<file path="src/rtl/hart_pkg.sv">
// Shared constants, state encoding and helpers for the heart-rate sequencing controller.
package hart_pkg;

  localparam int          DEF_TIMEOUT_TICKS = 200;
  localparam int          DEF_MIN_TICKS     = 20;
  localparam int          DEF_LOCK_BEATS    = 4;
  localparam int          DEF_MAX_RETRY     = 3;
  localparam logic [7:0]  DEF_SNELHEID_INIT = 8'd100;
  localparam logic [7:0]  DEF_SNELHEID_STAP = 8'd10;

  typedef enum logic [2:0] {
    IDLE     = 3'd0,
    ZOEK     = 3'd1,
    METEN    = 3'd2,
    VOLG     = 3'd3,
    VERLOREN = 3'd4
  } state_t;

  // Divider setting may only grow up to its 8-bit ceiling.
  function automatic logic [7:0] sat_add8(input logic [7:0] a, input logic [7:0] b);
    logic [8:0] sum;
    sum = {1'b0, a} + {1'b0, b};
    if (sum[8]) begin
      return 8'hFF;
    end else begin
      return sum[7:0];
    end
  endfunction

endpackage

</file>
<file path="src/rtl/hart_beat_detect.sv">
// Synchronises the raw heartbeat input and turns each rising edge into a registered 1-clk pulse.
module hart_beat_detect (
  input  logic clk,
  input  logic reset,
  input  logic puls,
  output logic beat
);

  logic sync1_r;
  logic sync2_r;
  logic prev_r;
  logic beat_r;

  // Two-flop synchroniser followed by a registered rising-edge detector.
  always_ff @(posedge clk) begin
    if (reset) begin
      sync1_r <= 1'b0;
      sync2_r <= 1'b0;
      prev_r  <= 1'b0;
      beat_r  <= 1'b0;
    end else begin
      sync1_r <= puls;
      sync2_r <= sync1_r;
      prev_r  <= sync2_r;
      beat_r  <= sync2_r & ~prev_r;
    end
  end

  assign beat = beat_r;

endmodule

</file>
<file path="src/rtl/hart_regelaar.sv">
// Heart-rate sequencing controller: beat interval checking, lock acquisition,
// loss handling with meter reset and divider slow-down.
module hart_regelaar
  import hart_pkg::*;
#(
  parameter int         TIMEOUT_TICKS = DEF_TIMEOUT_TICKS,
  parameter int         MIN_TICKS     = DEF_MIN_TICKS,
  parameter int         LOCK_BEATS    = DEF_LOCK_BEATS,
  parameter int         MAX_RETRY     = DEF_MAX_RETRY,
  parameter logic [7:0] SNELHEID_INIT = DEF_SNELHEID_INIT,
  parameter logic [7:0] SNELHEID_STAP = DEF_SNELHEID_STAP
) (
  input  logic       clk,
  input  logic       reset,
  input  logic       enable,
  input  logic       tick,
  input  logic       hartslagIngang,
  input  logic [7:0] meting,
  output logic [7:0] ClockSnelheid,
  output logic       meetReset,
  output logic [7:0] hartslag,
  output logic       geldig,
  output logic       verloren,
  output logic [2:0] toestand
);

  localparam int CNT_W   = $clog2(TIMEOUT_TICKS + 1);
  localparam int BEAT_W  = $clog2(LOCK_BEATS + 1);
  localparam int RETRY_W = $clog2(MAX_RETRY + 1);

  localparam logic [CNT_W-1:0]   CNT_MAX   = CNT_W'(TIMEOUT_TICKS);
  localparam logic [CNT_W-1:0]   CNT_MIN   = CNT_W'(MIN_TICKS);
  localparam logic [BEAT_W-1:0]  BEAT_LOCK = BEAT_W'(LOCK_BEATS);
  localparam logic [RETRY_W-1:0] RETRY_MAX = RETRY_W'(MAX_RETRY);

  state_t               state_r,     state_s;
  logic [CNT_W-1:0]     cnt_r,       cnt_s;
  logic [BEAT_W-1:0]    beatcnt_r,   beatcnt_s;
  logic [RETRY_W-1:0]   retry_r,     retry_s;
  logic [RETRY_W-1:0]   retry_inc_s;
  logic [7:0]           snelheid_r,  snelheid_s;
  logic [7:0]           hartslag_r,  hartslag_s;
  logic                 meetreset_r, meetreset_s;
  logic                 geldig_r,    geldig_s;
  logic                 verloren_r,  verloren_s;

  logic beat_s;
  logic accept_s;
  logic timeout_s;

  hart_beat_detect u_beat (
    .clk   (clk),
    .reset (reset),
    .puls  (hartslagIngang),
    .beat  (beat_s)
  );

  assign accept_s    = beat_s && (cnt_r >= CNT_MIN);
  assign timeout_s   = (cnt_r == CNT_MAX);
  assign retry_inc_s = retry_r + RETRY_W'(1);

  // Next state and next register values; an accepted beat always wins over a timeout.
  always_comb begin
    state_s    = state_r;
    beatcnt_s  = beatcnt_r;
    retry_s    = retry_r;
    snelheid_s = snelheid_r;
    hartslag_s = hartslag_r;
    geldig_s   = geldig_r;
    verloren_s = verloren_r;

    if (!enable) begin
      state_s  = IDLE;
      geldig_s = 1'b0;
    end else begin
      case (state_r)
        IDLE: begin
          state_s = ZOEK;
        end
        ZOEK: begin
          if (beat_s) begin
            state_s   = METEN;
            beatcnt_s = '0;
          end else if (timeout_s) begin
            state_s = VERLOREN;
          end else begin
            state_s = ZOEK;
          end
        end
        METEN: begin
          if (accept_s) begin
            beatcnt_s = beatcnt_r + BEAT_W'(1);
            if (beatcnt_s == BEAT_LOCK) begin
              state_s    = VOLG;
              hartslag_s = meting;
              geldig_s   = 1'b1;
              verloren_s = 1'b0;
              retry_s    = '0;
            end else begin
              state_s = METEN;
            end
          end else if (timeout_s) begin
            state_s = VERLOREN;
          end else begin
            state_s = METEN;
          end
        end
        VOLG: begin
          if (accept_s) begin
            hartslag_s = meting;
          end else if (timeout_s) begin
            state_s = VERLOREN;
          end else begin
            state_s = VOLG;
          end
        end
        VERLOREN: begin
          state_s = ZOEK;
        end
        default: begin
          state_s = IDLE;
        end
      endcase

      // VERLOREN is only ever entered from another state, so this is the entry action.
      if (state_s == VERLOREN) begin
        geldig_s   = 1'b0;
        verloren_s = 1'b1;
        if (retry_inc_s == RETRY_MAX) begin
          retry_s    = '0;
          snelheid_s = sat_add8(snelheid_r, SNELHEID_STAP);
        end else begin
          retry_s = retry_inc_s;
        end
      end else begin
        snelheid_s = snelheid_r;
      end
    end
  end

  // Interval counter: restarts on every state entry and on each accepted beat.
  always_comb begin
    cnt_s = cnt_r;
    if ((state_s != state_r) || accept_s) begin
      cnt_s = '0;
    end else if (tick && (cnt_r != CNT_MAX)) begin
      cnt_s = cnt_r + CNT_W'(1);
    end else begin
      cnt_s = cnt_r;
    end
  end

  assign meetreset_s = (state_s == IDLE) || (state_s == VERLOREN);

  // State, counters and output registers.
  always_ff @(posedge clk) begin
    if (reset) begin
      state_r     <= IDLE;
      cnt_r       <= '0;
      beatcnt_r   <= '0;
      retry_r     <= '0;
      snelheid_r  <= SNELHEID_INIT;
      hartslag_r  <= 8'd0;
      meetreset_r <= 1'b1;
      geldig_r    <= 1'b0;
      verloren_r  <= 1'b0;
    end else begin
      state_r     <= state_s;
      cnt_r       <= cnt_s;
      beatcnt_r   <= beatcnt_s;
      retry_r     <= retry_s;
      snelheid_r  <= snelheid_s;
      hartslag_r  <= hartslag_s;
      meetreset_r <= meetreset_s;
      geldig_r    <= geldig_s;
      verloren_r  <= verloren_s;
    end
  end

  assign ClockSnelheid = snelheid_r;
  assign meetReset     = meetreset_r;
  assign hartslag      = hartslag_r;
  assign geldig        = geldig_r;
  assign verloren      = verloren_r;
  assign toestand      = state_r;

endmodule

</file>
<file path="config.mk">
export PLATFORM = ihp-sg13g2
export DESIGN_NAME = hart_regelaar
export DESIGN_NICKNAME = d
export VERILOG_FILES = /design/src/rtl/hart_pkg.sv /design/src/rtl/hart_beat_detect.sv /design/src/rtl/hart_regelaar.sv
export SDC_FILE = /design/constraint.sdc
export NUM_CORES = 1
export LEC_CHECK = 0
export BUFFER_PORTS_ARGS = -buffer_cell sg13g2_buf_2
export CAP_MARGIN = 20
export CORE_MARGIN = 22
export CORE_UTILIZATION = 50
export CTS_CLUSTER_DIAMETER = 200
export DETAILED_ROUTE_END_ITERATION = 16
export PLACE_DENSITY = 0.73
export SYNTH_ARGS = -nofsm -noshare
export SYNTH_HDL_FRONTEND = slang
export SYNTH_SLANG_ARGS = --single-unit
</file>
<file path="constraint.sdc">
create_clock -name clk -period 2.83 [get_ports clk]
set_input_delay 0.566 -clock clk [delete_from_list [all_inputs] [get_ports clk]]
set_output_delay 0.566 -clock clk [all_outputs]
set_load 0.01 [all_outputs]
</file>
# Word level (Yosys, flattened, before mapping)
# Cells that the tools add are included.
[totals] ff_bits=39 in_bits=13 output_inout_bits=22 wordCells=82
[op_classes] add_sub_neg=4 order_cmp=1 n_eq_ne=15 muxes=27 bitwise=3 n_reduce_logical=19
[ops] operator="$mux W8" n=4
[ops] operator="$mux W3" n=10
[ops] operator="$pmux W8 S2" n=1
[ops] operator="$eq A3 B3 Y1 const B" n=4
[ops] operator="$pmux W3 S4" n=1
[ops] operator="$mux W2" n=5
[ops] operator="$reduce_bool A2 Y1" n=5
[ops] operator="$add A8 B4 Y9 const B" n=1
[ops] operator="$add A8 B1 Y8 const B" n=1
[ops] operator="$eq A8 B8 Y1 const B" n=1
[ops] operator="$ge A8 B5 Y1 const B" n=1
[ops] operator="$ne A8 B8 Y1 const B" n=1
[ops] operator="$reduce_and A4 Y1" n=2
[ops] operator="$eq A3 B2 Y1 const B" n=2
[ops] operator="$logic_not A3 Y1" n=2
[ops] operator="$ne A2 B2 Y1 const B" n=3
[ops] operator="$pmux W3 S2" n=1
[ops] operator="$reduce_and A3 Y1" n=2
[ops] operator="$mux W1" n=5
[ops] operator="$reduce_and A5 Y1" n=1
[ops] operator="$reduce_or A2 Y1" n=2
[ops] operator="$add A3 B1 Y3 const B" n=1
[ops] operator="$eq A3 B1 Y1 const B" n=1
[ops] operator="$ne A3 B3 Y1" n=1
[ops] operator="8 further kinds" n=11

# Logic depth before layout (Yosys ltp)
# Gate-level depths: netlist of run 1.
[depth] depth_word=10 depth_mapped=7

# Hierarchy
# Synthesis of run 1 repeated with hierarchy kept, for this count alone.
[unflattened] hier_cells=213 area_unflattened_um2=3525.4
[by_module_without_submodules] module="hart_regelaar" n_inst=1 cells_per_inst=204 area_per_inst_um2=3282.2 seq_area_each_um2=1714.6
[by_module_without_submodules] module="hart_beat_detect" n_inst=1 cells_per_inst=9 area_per_inst_um2=243.1 seq_area_each_um2=196.0

# Worst setup path after synthesis of run 1
# OpenSTA, ideal clock, no wires.
[synth_timing] kind="input to register" from="input port enable" to="register snelheid_r[3] (netlist: ClockSnelheid[3])" arrival_time_ns=1.301 t_required_ns=2.697 setup_slack_ns=1.396 path_stages=6 path_buffers=1 path_cell_list="buf_8 -> nor2b_2 -> nand3b_1 -> nor3_2 -> nor2b_2 -> a221oi_1"
[synth_via] elab_chain_len=1
[synth_rtl] element="from (decl)" line="hart_regelaar.sv:15" rtl="input logic enable,"
[synth_rtl] element="$reduce_and A3 Y1 (no source line)"
[synth_rtl] element="to (signal assigned)" line="hart_regelaar.sv:172" rtl="snelheid_r <= snelheid_s;"
[synth_rtl] element="to (decl)" line="hart_regelaar.sv:41" rtl="logic [7:0] snelheid_r, snelheid_s;"
# No other way between the ends.
# A chain may end at the register's enable or synchronous reset.

# Final worst setup path of run 1
[layout_timing] from="register cnt_r[3]" to="register cnt_r[7]"
[layout_via] elab_chain_len=9 word_cells_on_any_way=18 classes_between="1 x add/sub; 1 x order compare; 3 x eq/ne; 9 x mux; 4 x reduce/logical"
[layout_rtl] element="from (decl)" line="hart_regelaar.sv:37" rtl="logic [CNT_W-1:0] cnt_r, cnt_s;"
[layout_rtl] element="from (signal assigned)" line="hart_regelaar.sv:169" rtl="cnt_r <= cnt_s;"
[layout_rtl] element="$ge A8 B5 Y1 / $eq A8 B8 Y1 (equally long branches)" line="hart_regelaar.sv:58, hart_regelaar.sv:59"
[layout_rtl] element="$logic_and A1 B1 Y1, or another cell as far along" line="hart_regelaar.sv:58" rtl="assign accept_s = beat_s && (cnt_r >= CNT_MIN);"
[layout_rtl] element="$mux W3, on equally long branches" line="hart_regelaar.sv:91, hart_regelaar.sv:81, hart_regelaar.sv:109"
[layout_rtl] element="$pmux W3 S4" line="hart_regelaar.sv:76" rtl="case (state_r)"
[layout_rtl] element="$mux W3 (2 in series)" line="hart_regelaar.sv:72" rtl="if (!enable) begin"
[layout_rtl] element="$ne A3 B3 Y1" line="hart_regelaar.sv:144" rtl="if ((state_s != state_r) || accept_s) begin"
[layout_rtl] element="$logic_or A1 B1 Y1" line="hart_regelaar.sv:144"
[layout_rtl] element="$reduce_or A2 Y1 (no source line)"
# Several ways; a longest one is shown, not always the timed one. The select of a mux whose other input is x is not followed.

==> results of run 1 <==
[per-layer routing]
metal | up-vias | track usage [%]
Metal1 | 894 | -
Metal2 | 684 | 13.8
Metal3 | 23 | 8.51
Metal4 | 0 | 0
Metal5 | - | 0
[registers in the layout, summed over array words and instances, names as in the netlist]
name,flops
ClockSnelheid,8
cnt_r,8
hartslag,8
beatcnt_r,3
toestand,3
retry_r,2
geldig,1
meetReset,1
u_beat.beat,1
u_beat.prev_r,1
u_beat.sync1_r,1
u_beat.sync2_r,1
verloren,1
[worst paths after layout]
kind | startpoint | endpoint | slack, ns | cells after the start
setup / recovery | cnt_r[3]$_SDFFE_PP0P_ | cnt_r[7]$_SDFFE_PP0P_ | 1.25 | 7
hold / removal | u_beat.prev_r$_SDFF_PP0_ | u_beat.beat$_SDFF_PP0_ | 0.23 | 1
hold reg to reg | u_beat.prev_r$_SDFF_PP0_ | u_beat.beat$_SDFF_PP0_ | 0.23 | 1
setup reg to reg | cnt_r[3]$_SDFFE_PP0P_ | cnt_r[7]$_SDFFE_PP0P_ | 1.25 | 7
[cells by family after synthesis]
logic type	after synthesis
buf+inv	20
flops	39
mux	8
compound gates	36
simple gates	102
other cells	1
xor+xnor	8
[where the power goes]
| group | switching (mW) | internal, mW | total, mW |
|---|---|---|---|
| registers | 0.00236 | 0.742 | 0.744 |
| clock network | 0.126 | 0.118 | 0.243 |
| logic | 0.0255 | 0.0129 | 0.0384 |
[critical path: stages, from the launching register on]
cell and delay [ns]:
dfrbpq_1 0.21, o21ai_1 0.16, a21oi_2 0.10, buf_1 0.15
buf_1 0.19, nor4_2 0.23, or3_1 0.31, nor4_2 0.09
[final cells by class]
cell class                      count  area share, %
Clock buffer                        9           2.92
Timing Repair Buffer               43           8.36
Tie cell                           39           6.33
Inverter                           11           1.34
Clock inverter                      1          0.122
Sequential cell                    39           42.8
Multi-Input combinational cell    154           38.2
[cells in the final DEF, fill, tap and decap left out, types with 11 or more instances in the layout]
cell type and instances:
buf_2 34, tiehi 39, dfrbpq_1 39, nand2_1 13
a21oi_1 15, o21ai_1 11, nor4_2 11, nor2b_1 12
inv_1 12, nor2_1 16, and2_1 11
==> flow_metrics.env, run 1 <==
export IMPL_worst_slack_ns=1.25
export IMPL_syn_avg_cell_area_um2=17.9
export IMPL_fin_crit_ns=1.58
export IMPL_synth_comb_area_leader="simple AND/OR/NAND/NOR gates"
export IMPL_syn2layout_area_growth_pct=16.8
export IMPL_synthMostInstantiatedCell="dfrbpq_1"
export IMPL_top_layer_used="Metal4"
export IMPL_ant_nets=0
export IMPL_synth_area_leaders="dfrbpq_1, nor4_2, mux2_1"
export IMPL_worst_pin_slew_ns=0.596
export IMPL_p_leak_nw=188
export IMPL_multi_input_area_um2=1710
export IMPL_via_per_inst=5.41
export IMPL_ir_drop_v=0.00114
export IMPL_max_freq_mhz=634
export IMPL_clkTransAtPathRegs_ns=0.05
export IMPL_wl_metal4_um=145
export IMPL_grt_pass1_vias=1706
export IMPL_cts_resized=0
export IMPL_diodes=0
export IMPL_clock_latency_ns=0.23
export IMPL_syn_area_um2=3830
export IMPL_synth_top_area_share_pct=49.9
export IMPL_postPlaceCellArea_um2=4330
export IMPL_p_total_mw=1.03
export IMPL_yosysWarnings=1
export IMPL_drv_cap=0
export IMPL_postCtsHoldBufs=0
export IMPL_synth_commonest_cells="dfrbpq_1, nor2_1, a21oi_1, nand2_1, nor2b_1"
export IMPL_routed_wl_um=6420
export IMPL_outcome="completed"
export IMPL_hold_slack_ns=0.230
export IMPL_ioPinCount=35
export IMPL_ys_types=34
export IMPL_wl_metal3_um=2850
export IMPL_path_max_fanout=8
export IMPL_dp_cells=286
export IMPL_drive_above_1_share_pct=20.9
export IMPL_core_area_um2=7260
export IMPL_die_area_um2=17300
export IMPL_powerDensity_nw_per_um2=230
export IMPL_postCtsSetupBuffers=0
export IMPL_initial_core_util_pct=52.7
export IMPL_skew_ns=0.00602
export IMPL_row_count=22
export IMPL_critPathKind="flop to flop"
export IMPL_synthXorXnorAreaFrac_pct=3.03
export IMPL_grt_first_pass_wirelength_um=10500
export IMPL_drc=0
export IMPL_fin_util_pct=61.5
export IMPL_grt_max_degree=9
export IMPL_grt_remaining_overflow=0
export IMPL_fillerInstances=405
export IMPL_antenna_found_initial=0
export IMPL_gr_usage_all_layers_pct=5.42
export IMPL_die_y_um=131
export IMPL_synth_simple_area_share_pct=28.2
export IMPL_fin_cells=296
export IMPL_clock_path_buffers=2
export IMPL_crit_path_start_kind="flop"
export IMPL_synthCells=214
export IMPL_hold_class="flop to flop"
export IMPL_cts_sinks=39
export IMPL_synth_mux_area_share_pct=3.79
export IMPL_ys_seq_area_share_pct=49.9
export IMPL_pre_cts_ws_ns=1.07
export IMPL_finalHoldViolations=0
export IMPL_synthFlopType="dfrbpq_1"
export IMPL_drv_fanout=0
export IMPL_gp_congestion=0.504
export IMPL_relSlewSlack_pct=76.2
export IMPL_vias=1601
export IMPL_crit_arrival_ns=1.68
export IMPL_setup_viol=0
export IMPL_wire_per_inst_um=21.7
export IMPL_die_w_um=131
export IMPL_root_buffer="buf_4"
export IMPL_yosysTopAreaCell="dfrbpq_1"
export IMPL_post_route_period_util_pct=55.7
export IMPL_portBuffers=34
export IMPL_regArea_um2=1910
export IMPL_wl_metal2_um=3420
export IMPL_fin_tns_setup_ns=0
export IMPL_cts_made_buffers=9
export IMPL_crit_required_ns=2.93
export IMPL_slew_viol_final=0
export IMPL_tap_cell_count=0
export IMPL_synth_seq_cells=39
export IMPL_drtIter0Drc=31
export IMPL_cts_tree="built"
export IMPL_endpoint_kind="flop"
export IMPL_stdcell_area_um2=4470
export IMPL_hpwl_um=4940
export IMPL_layout_nets=310
export IMPL_rsz0062_at_grt="false"
export IMPL_htreeDepth=3
export IMPL_synth_compound_area_share_pct=9.58
export IMPL_drt_pass1_iterations=4
Note: power is estimated with default switching activity, not from simulation.
==> run 2, diff against run 1 <==
--- a/config.mk
+++ b/config.mk
@@ -11,7 +11,7 @@
 export CORE_UTILIZATION = 50
 export CTS_CLUSTER_DIAMETER = 200
 export DETAILED_ROUTE_END_ITERATION = 16
-export PLACE_DENSITY = 0.73
+export PLACE_DENSITY = 0.76
 export SYNTH_ARGS = -nofsm -noshare
 export SYNTH_HDL_FRONTEND = slang
 export SYNTH_SLANG_ARGS = --single-unit
==> constraint.sdc (replaced) <==
create_clock -name clk -period 1.45 [get_ports clk]
set_input_delay 0.29 -clock clk [delete_from_list [all_inputs] [get_ports clk]]
set_output_delay 0.29 -clock clk [all_outputs]
set_load 0.01 [all_outputs]
==> flow_metrics.env, run 2 (synthesized netlist as in run 1, its figures left out) <==
export IMPL_outcome="completed"
export IMPL_gr_usage_all_layers_pct=5.28
export IMPL_layout_nets=316
export IMPL_crit_required_ns=1.54
export IMPL_diodes=0
export IMPL_post_route_period_util_pct=91.8
export IMPL_die_area_um2=17300
export IMPL_postCtsHoldBufs=0
export IMPL_ir_drop_v=0.00339
export IMPL_grt_max_degree=9
export IMPL_clock_latency_ns=0.23
export IMPL_worstHoldPathCells=2
export IMPL_core_area_um2=7260
export IMPL_postPlaceCellArea_um2=4380
export IMPL_stdcell_area_um2=4510
export IMPL_drive_above_1_share_pct=20.5
export IMPL_tap_cell_count=0
export IMPL_endpoint_kind="flop"
export IMPL_die_y_um=131
export IMPL_fillerInstances=404
export IMPL_grt_pass1_vias=1736
export IMPL_cts_sinks=39
export IMPL_postCtsSetupBuffers=0
export IMPL_vias=1633
export IMPL_htreeDepth=3
export IMPL_wl_metal4_um=57
export IMPL_hold_slack_ns=0.216
export IMPL_worst_pin_slew_ns=0.272
export IMPL_hold_class="input port to flop"
export IMPL_drc=0
export IMPL_clkTransAtPathRegs_ns=0.05
export IMPL_ioPinCount=35
export IMPL_final_cell_mix="dfrbpq_1, tiehi, buf_2"
export IMPL_wl_metal3_um=2540
export IMPL_grt_remaining_overflow=0
export IMPL_reg2reg_from="cnt_r[3]$_SDFFE_PP0P_"
export IMPL_drt_pass1_iterations=4
export IMPL_p_leak_nw=186
export IMPL_path_max_fanout=7
export IMPL_top_layer_used="Metal4"
export IMPL_die_w_um=131
export IMPL_gp_congestion=0.491
export IMPL_crit_slowest_cell="dfrbpq_1"
export IMPL_wire_per_inst_um=20.9
export IMPL_regToRegEndpoint="ClockSnelheid[3]$_SDFFE_PP0P_"
export IMPL_critPathKind="flop to flop"
export IMPL_antenna_found_initial=0
export IMPL_drv_cap=0
export IMPL_cts_tree="built"
export IMPL_ff2ff_setup_slack_ns=0.12
export IMPL_routed_wl_um=6300
export IMPL_fin_crit_ns=1.33
export IMPL_path_cells="o21ai_1, a21oi_2, buf_1, nor3_2, nor2b_2, a221oi_1"
export IMPL_clock_path_buffers=2
export IMPL_hpwl_um=5000
export IMPL_fin_tns_setup_ns=0
export IMPL_via_per_inst=5.41
export IMPL_rsz0062_at_grt="false"
export IMPL_grt_first_pass_wirelength_um=10200
export IMPL_initial_core_util_pct=52.7
export IMPL_fin_util_pct=62.1
export IMPL_crit_arrival_ns=1.42
export IMPL_slew_viol_final=0
export IMPL_setup_viol=0
export IMPL_syn2layout_area_growth_pct=17.9
export IMPL_worstRegToRegCells=6
export IMPL_wl_metal2_um=3710
export IMPL_min_to="u_beat.sync1_r$_SDFF_PP0_"
export IMPL_ant_nets=0
export IMPL_finalHoldViolations=0
export IMPL_cts_made_buffers=9
export IMPL_slowest_delay_ns=0.21
export IMPL_worst_slack_ns=0.119
export IMPL_crit_path_start_kind="flop"
export IMPL_relSlewSlack_pct=89.2
export IMPL_row_count=22
export IMPL_portBuffers=34
export IMPL_worstHoldStart="hartslagIngang"
export IMPL_drv_fanout=0
export IMPL_root_buffer="buf_4"
export IMPL_drtIter0Drc=70
export IMPL_powerDensity_nw_per_um2=441
export IMPL_skew_ns=0.00775
export IMPL_pre_cts_ws_ns=0.124
export IMPL_max_freq_mhz=751
[run 2: how the worst max path moves through the flow]
stage                          startpoint                            end  slack, ns
finish              cnt_r[3]$_SDFFE_PP0P_  ClockSnelheid[3]$_SDFFE_PP0P_       0.12
global route        cnt_r[3]$_SDFFE_PP0P_  ClockSnelheid[3]$_SDFFE_PP0P_       0.02
CTS                 cnt_r[3]$_SDFFE_PP0P_  ClockSnelheid[3]$_SDFFE_PP0P_        0.1
detailed placement  cnt_r[3]$_SDFFE_PP0P_  ClockSnelheid[3]$_SDFFE_PP0P_       0.12
global placement    cnt_r[3]$_SDFFE_PP0P_  ClockSnelheid[3]$_SDFFE_PP0P_       0.16
floorplan                          enable  ClockSnelheid[3]$_SDFFE_PP0P_       0.29
[run 2: timing repair]
| action | in CTS | in global routing |
|---|---|---|
| gates resized for setup | 0 | 0 |
| endpoints found under the setup margin | 0 | 1 |
| endpoints found under the hold margin | 0 | 0 |
[run 2: where the power goes]
part	switching [mW]	internal, mW
Sequential	0.00475	1.45
Combinational	0.0484	0.0256
Clock	0.234	0.229
Total	0.287	1.70
[run 2: metrics by stage]
step           std cells  total power, mW
2_1_floorplan        252             1.52
3_3_place_gp         292             1.54
3_5_place_dp         292             1.54
4_1_cts              302             2.01
5_1_grt              302             2.06
6_report             302             1.99
[run 2: layer usage]
layer,up-vias,global-route usage [%]
Metal1,908,-
Metal2,707,14.3
Metal3,18,7.68
Metal4,0,0
Metal5,-,0
[run 2: worst max-delay path: cells and delay by family, from the launching register on]
| kind | cells | cell delay (ns) |
|---|---|---|
| flops | 1 | 0.21 |
| simple gates | 2 | 0.41 |
| compound gates | 3 | 0.40 |
| buf+inv | 1 | 0.16 |
[run 2: final cells by class]
cell class / instances / area, um2 / share of cell area (%)
Tie cell: 39 / 283 / 6.27
Inverter: 11 / 59.9 / 1.33
Clock inverter: 1 / 5.44 / 0.121
Sequential cell: 39 / 1910 / 42.3
Clock buffer: 9 / 131 / 2.90
Multi-Input combinational cell: 154 / 1710 / 37.8
Timing Repair Buffer: 49 / 417 / 9.25
==> run 3, diff against run 2 <==
--- a/config.mk
+++ b/config.mk
@@ -11,7 +11,7 @@
 export CORE_UTILIZATION = 50
 export CTS_CLUSTER_DIAMETER = 200
 export DETAILED_ROUTE_END_ITERATION = 16
-export PLACE_DENSITY = 0.76
+export PLACE_DENSITY = 0.83
 export SYNTH_ARGS = -nofsm -noshare
 export SYNTH_HDL_FRONTEND = slang
 export SYNTH_SLANG_ARGS = --single-unit
==> constraint.sdc (replaced) <==
create_clock -name clk -period 1.45 [get_ports clk]
set_input_delay 0.29 -clock clk [delete_from_list [all_inputs] [get_ports clk]]
set_output_delay 0.29 -clock clk [all_outputs]
set_load 0.005 [all_outputs]
==> flow_metrics.env, run 3 (synthesized netlist as in run 1, its figures left out) <==
export IMPL_routed_wl_um=6730
export IMPL_hold_slack_ns=0.215
export IMPL_cts_resized=0
export IMPL_path_cells="nor2b_1, nand4_1, buf_1, buf_1, or2_1, o21ai_1, a21o_1"
export IMPL_final_cell_mix="dfrbpq_1, tiehi, buf_2"
export IMPL_path_max_fanout=6
export IMPL_p_leak_nw=191
export IMPL_initial_core_util_pct=52.7
export IMPL_crit_path_start_kind="flop"
export IMPL_critPathKind="flop to flop"
export IMPL_grt_pass1_vias=1696
export IMPL_max_freq_mhz=743
export IMPL_diodes=0
export IMPL_ir_drop_v=0.00421
export IMPL_rsz0062_at_grt="false"
export IMPL_cp_top_family="simple AND/OR/NAND/NOR gates"
export IMPL_cts_made_buffers=9
export IMPL_worstRegToRegCells=7
export IMPL_postPlaceCellArea_um2=4380
export IMPL_ant_nets=0
export IMPL_gp_congestion=0.490
export IMPL_reg2reg_from="cnt_r[3]$_SDFFE_PP0P_"
export IMPL_pre_cts_ws_ns=0.154
export IMPL_cts_sinks=39
export IMPL_outcome="completed"
export IMPL_fillerInstances=385
export IMPL_dp_cells=293
export IMPL_wire_per_inst_um=22.2
export IMPL_layout_nets=317
export IMPL_relSlewSlack_pct=90.0
export IMPL_drv_cap=0
export IMPL_ioPinCount=35
export IMPL_p_total_mw=2.00
export IMPL_cp_depth=7
export IMPL_endpoint="meetReset$_SDFF_PP1_"
export IMPL_grt_first_pass_wirelength_um=10700
export IMPL_fin_crit_ns=1.35
export IMPL_setup_viol=0
export IMPL_hold_class="input port to flop"
export IMPL_portBuffers=34
export IMPL_drive_above_1_share_pct=20.5
export IMPL_tap_cell_count=0
export IMPL_drc=0
export IMPL_die_w_um=131
export IMPL_row_count=22
export IMPL_cpMostUsedCell="buf_1"
export IMPL_crit_slowest_cell="dfrbpq_1"
export IMPL_crit_required_ns=1.55
export IMPL_root_buffer="buf_4"
export IMPL_die_area_um2=17300
export IMPL_skew_ns=0.00862
export IMPL_fin_tns_setup_ns=0
export IMPL_worstHoldPathCells=2
export IMPL_clock_latency_ns=0.23
export IMPL_hpwl_um=5280
export IMPL_drtIter0Drc=135
export IMPL_crit_arrival_ns=1.45
export IMPL_powerDensity_nw_per_um2=442
export IMPL_slew_viol_final=0
export IMPL_ff2ff_setup_slack_ns=0.10
export IMPL_cts_tree="built"
export IMPL_startpoint="cnt_r[3]$_SDFFE_PP0P_"
export IMPL_vias=1656
export IMPL_drt_pass1_iterations=4
export IMPL_worst_path_buf_inv=2
export IMPL_drv_fanout=0
export IMPL_postCtsHoldBufs=0
export IMPL_gr_usage_all_layers_pct=5.56
export IMPL_regToRegEndpoint="meetReset$_SDFF_PP1_"
export IMPL_stdcell_area_um2=4520
export IMPL_via_per_inst=5.47
export IMPL_endpoint_kind="flop"
export IMPL_clock_path_buffers=2
export IMPL_clkTransAtPathRegs_ns=0.05
export IMPL_postCtsSetupBuffers=0
export IMPL_antenna_found_initial=0
export IMPL_worst_slack_ns=0.104
export IMPL_fin_cells=303
export IMPL_worst_pin_slew_ns=0.251
export IMPL_htreeDepth=3
export IMPL_slowest_delay_ns=0.23
export IMPL_syn2layout_area_growth_pct=18.1
export IMPL_die_y_um=131
export IMPL_grt_max_degree=9
export IMPL_grt_remaining_overflow=0
export IMPL_finalHoldViolations=0
export IMPL_post_route_period_util_pct=92.8
export IMPL_fin_util_pct=62.2
export IMPL_core_area_um2=7260
==> run 3: report_power, final <==
group	internal (mW)	switching [mW]	total, mW
combinational	0.0252	0.0483	0.0735
clock	0.229	0.243	0.473
sequential	1.45	0.00467	1.45
total	1.70	0.296	2.00
==> run 3: how the worst min path moves through the flow <==
| stage | slack [ns] | endpoint | startpoint |
|---|---|---|---|
| floorplan | 0.21 | u_beat.beat$_SDFF_PP0_ | u_beat.prev_r$_SDFF_PP0_ |
| global placement | 0.22 | u_beat.beat$_SDFF_PP0_ | u_beat.prev_r$_SDFF_PP0_ |
| detailed placement | 0.23 | u_beat.beat$_SDFF_PP0_ | u_beat.prev_r$_SDFF_PP0_ |
| CTS | 0.20 | u_beat.sync1_r$_SDFF_PP0_ | hartslagIngang |
| global route | 0.19 | u_beat.sync1_r$_SDFF_PP0_ | hartslagIngang |
| finish | 0.21 | u_beat.sync1_r$_SDFF_PP0_ | hartslagIngang |
==> run 3: area by class of cell <==
class	instances	area [um2]	share of cell area (%)
clock buffers	9	131	2.89
clock inverters	1	5.44	0.120
inverters	11	59.9	1.32
multi-input cells	154	1710	37.7
flip-flops and latches	39	1910	42.3
tie cells	39	283	6.26
repair buffers	50	425	9.39
==> run 3: routing by layer <==
metal	vias up	routed length, um	global-route usage (%)
Metal1	912	-	-
Metal2	706	3900	15.6
Metal3	38	2640	7.63
Metal4	0	187	0
Metal5	-	0	0
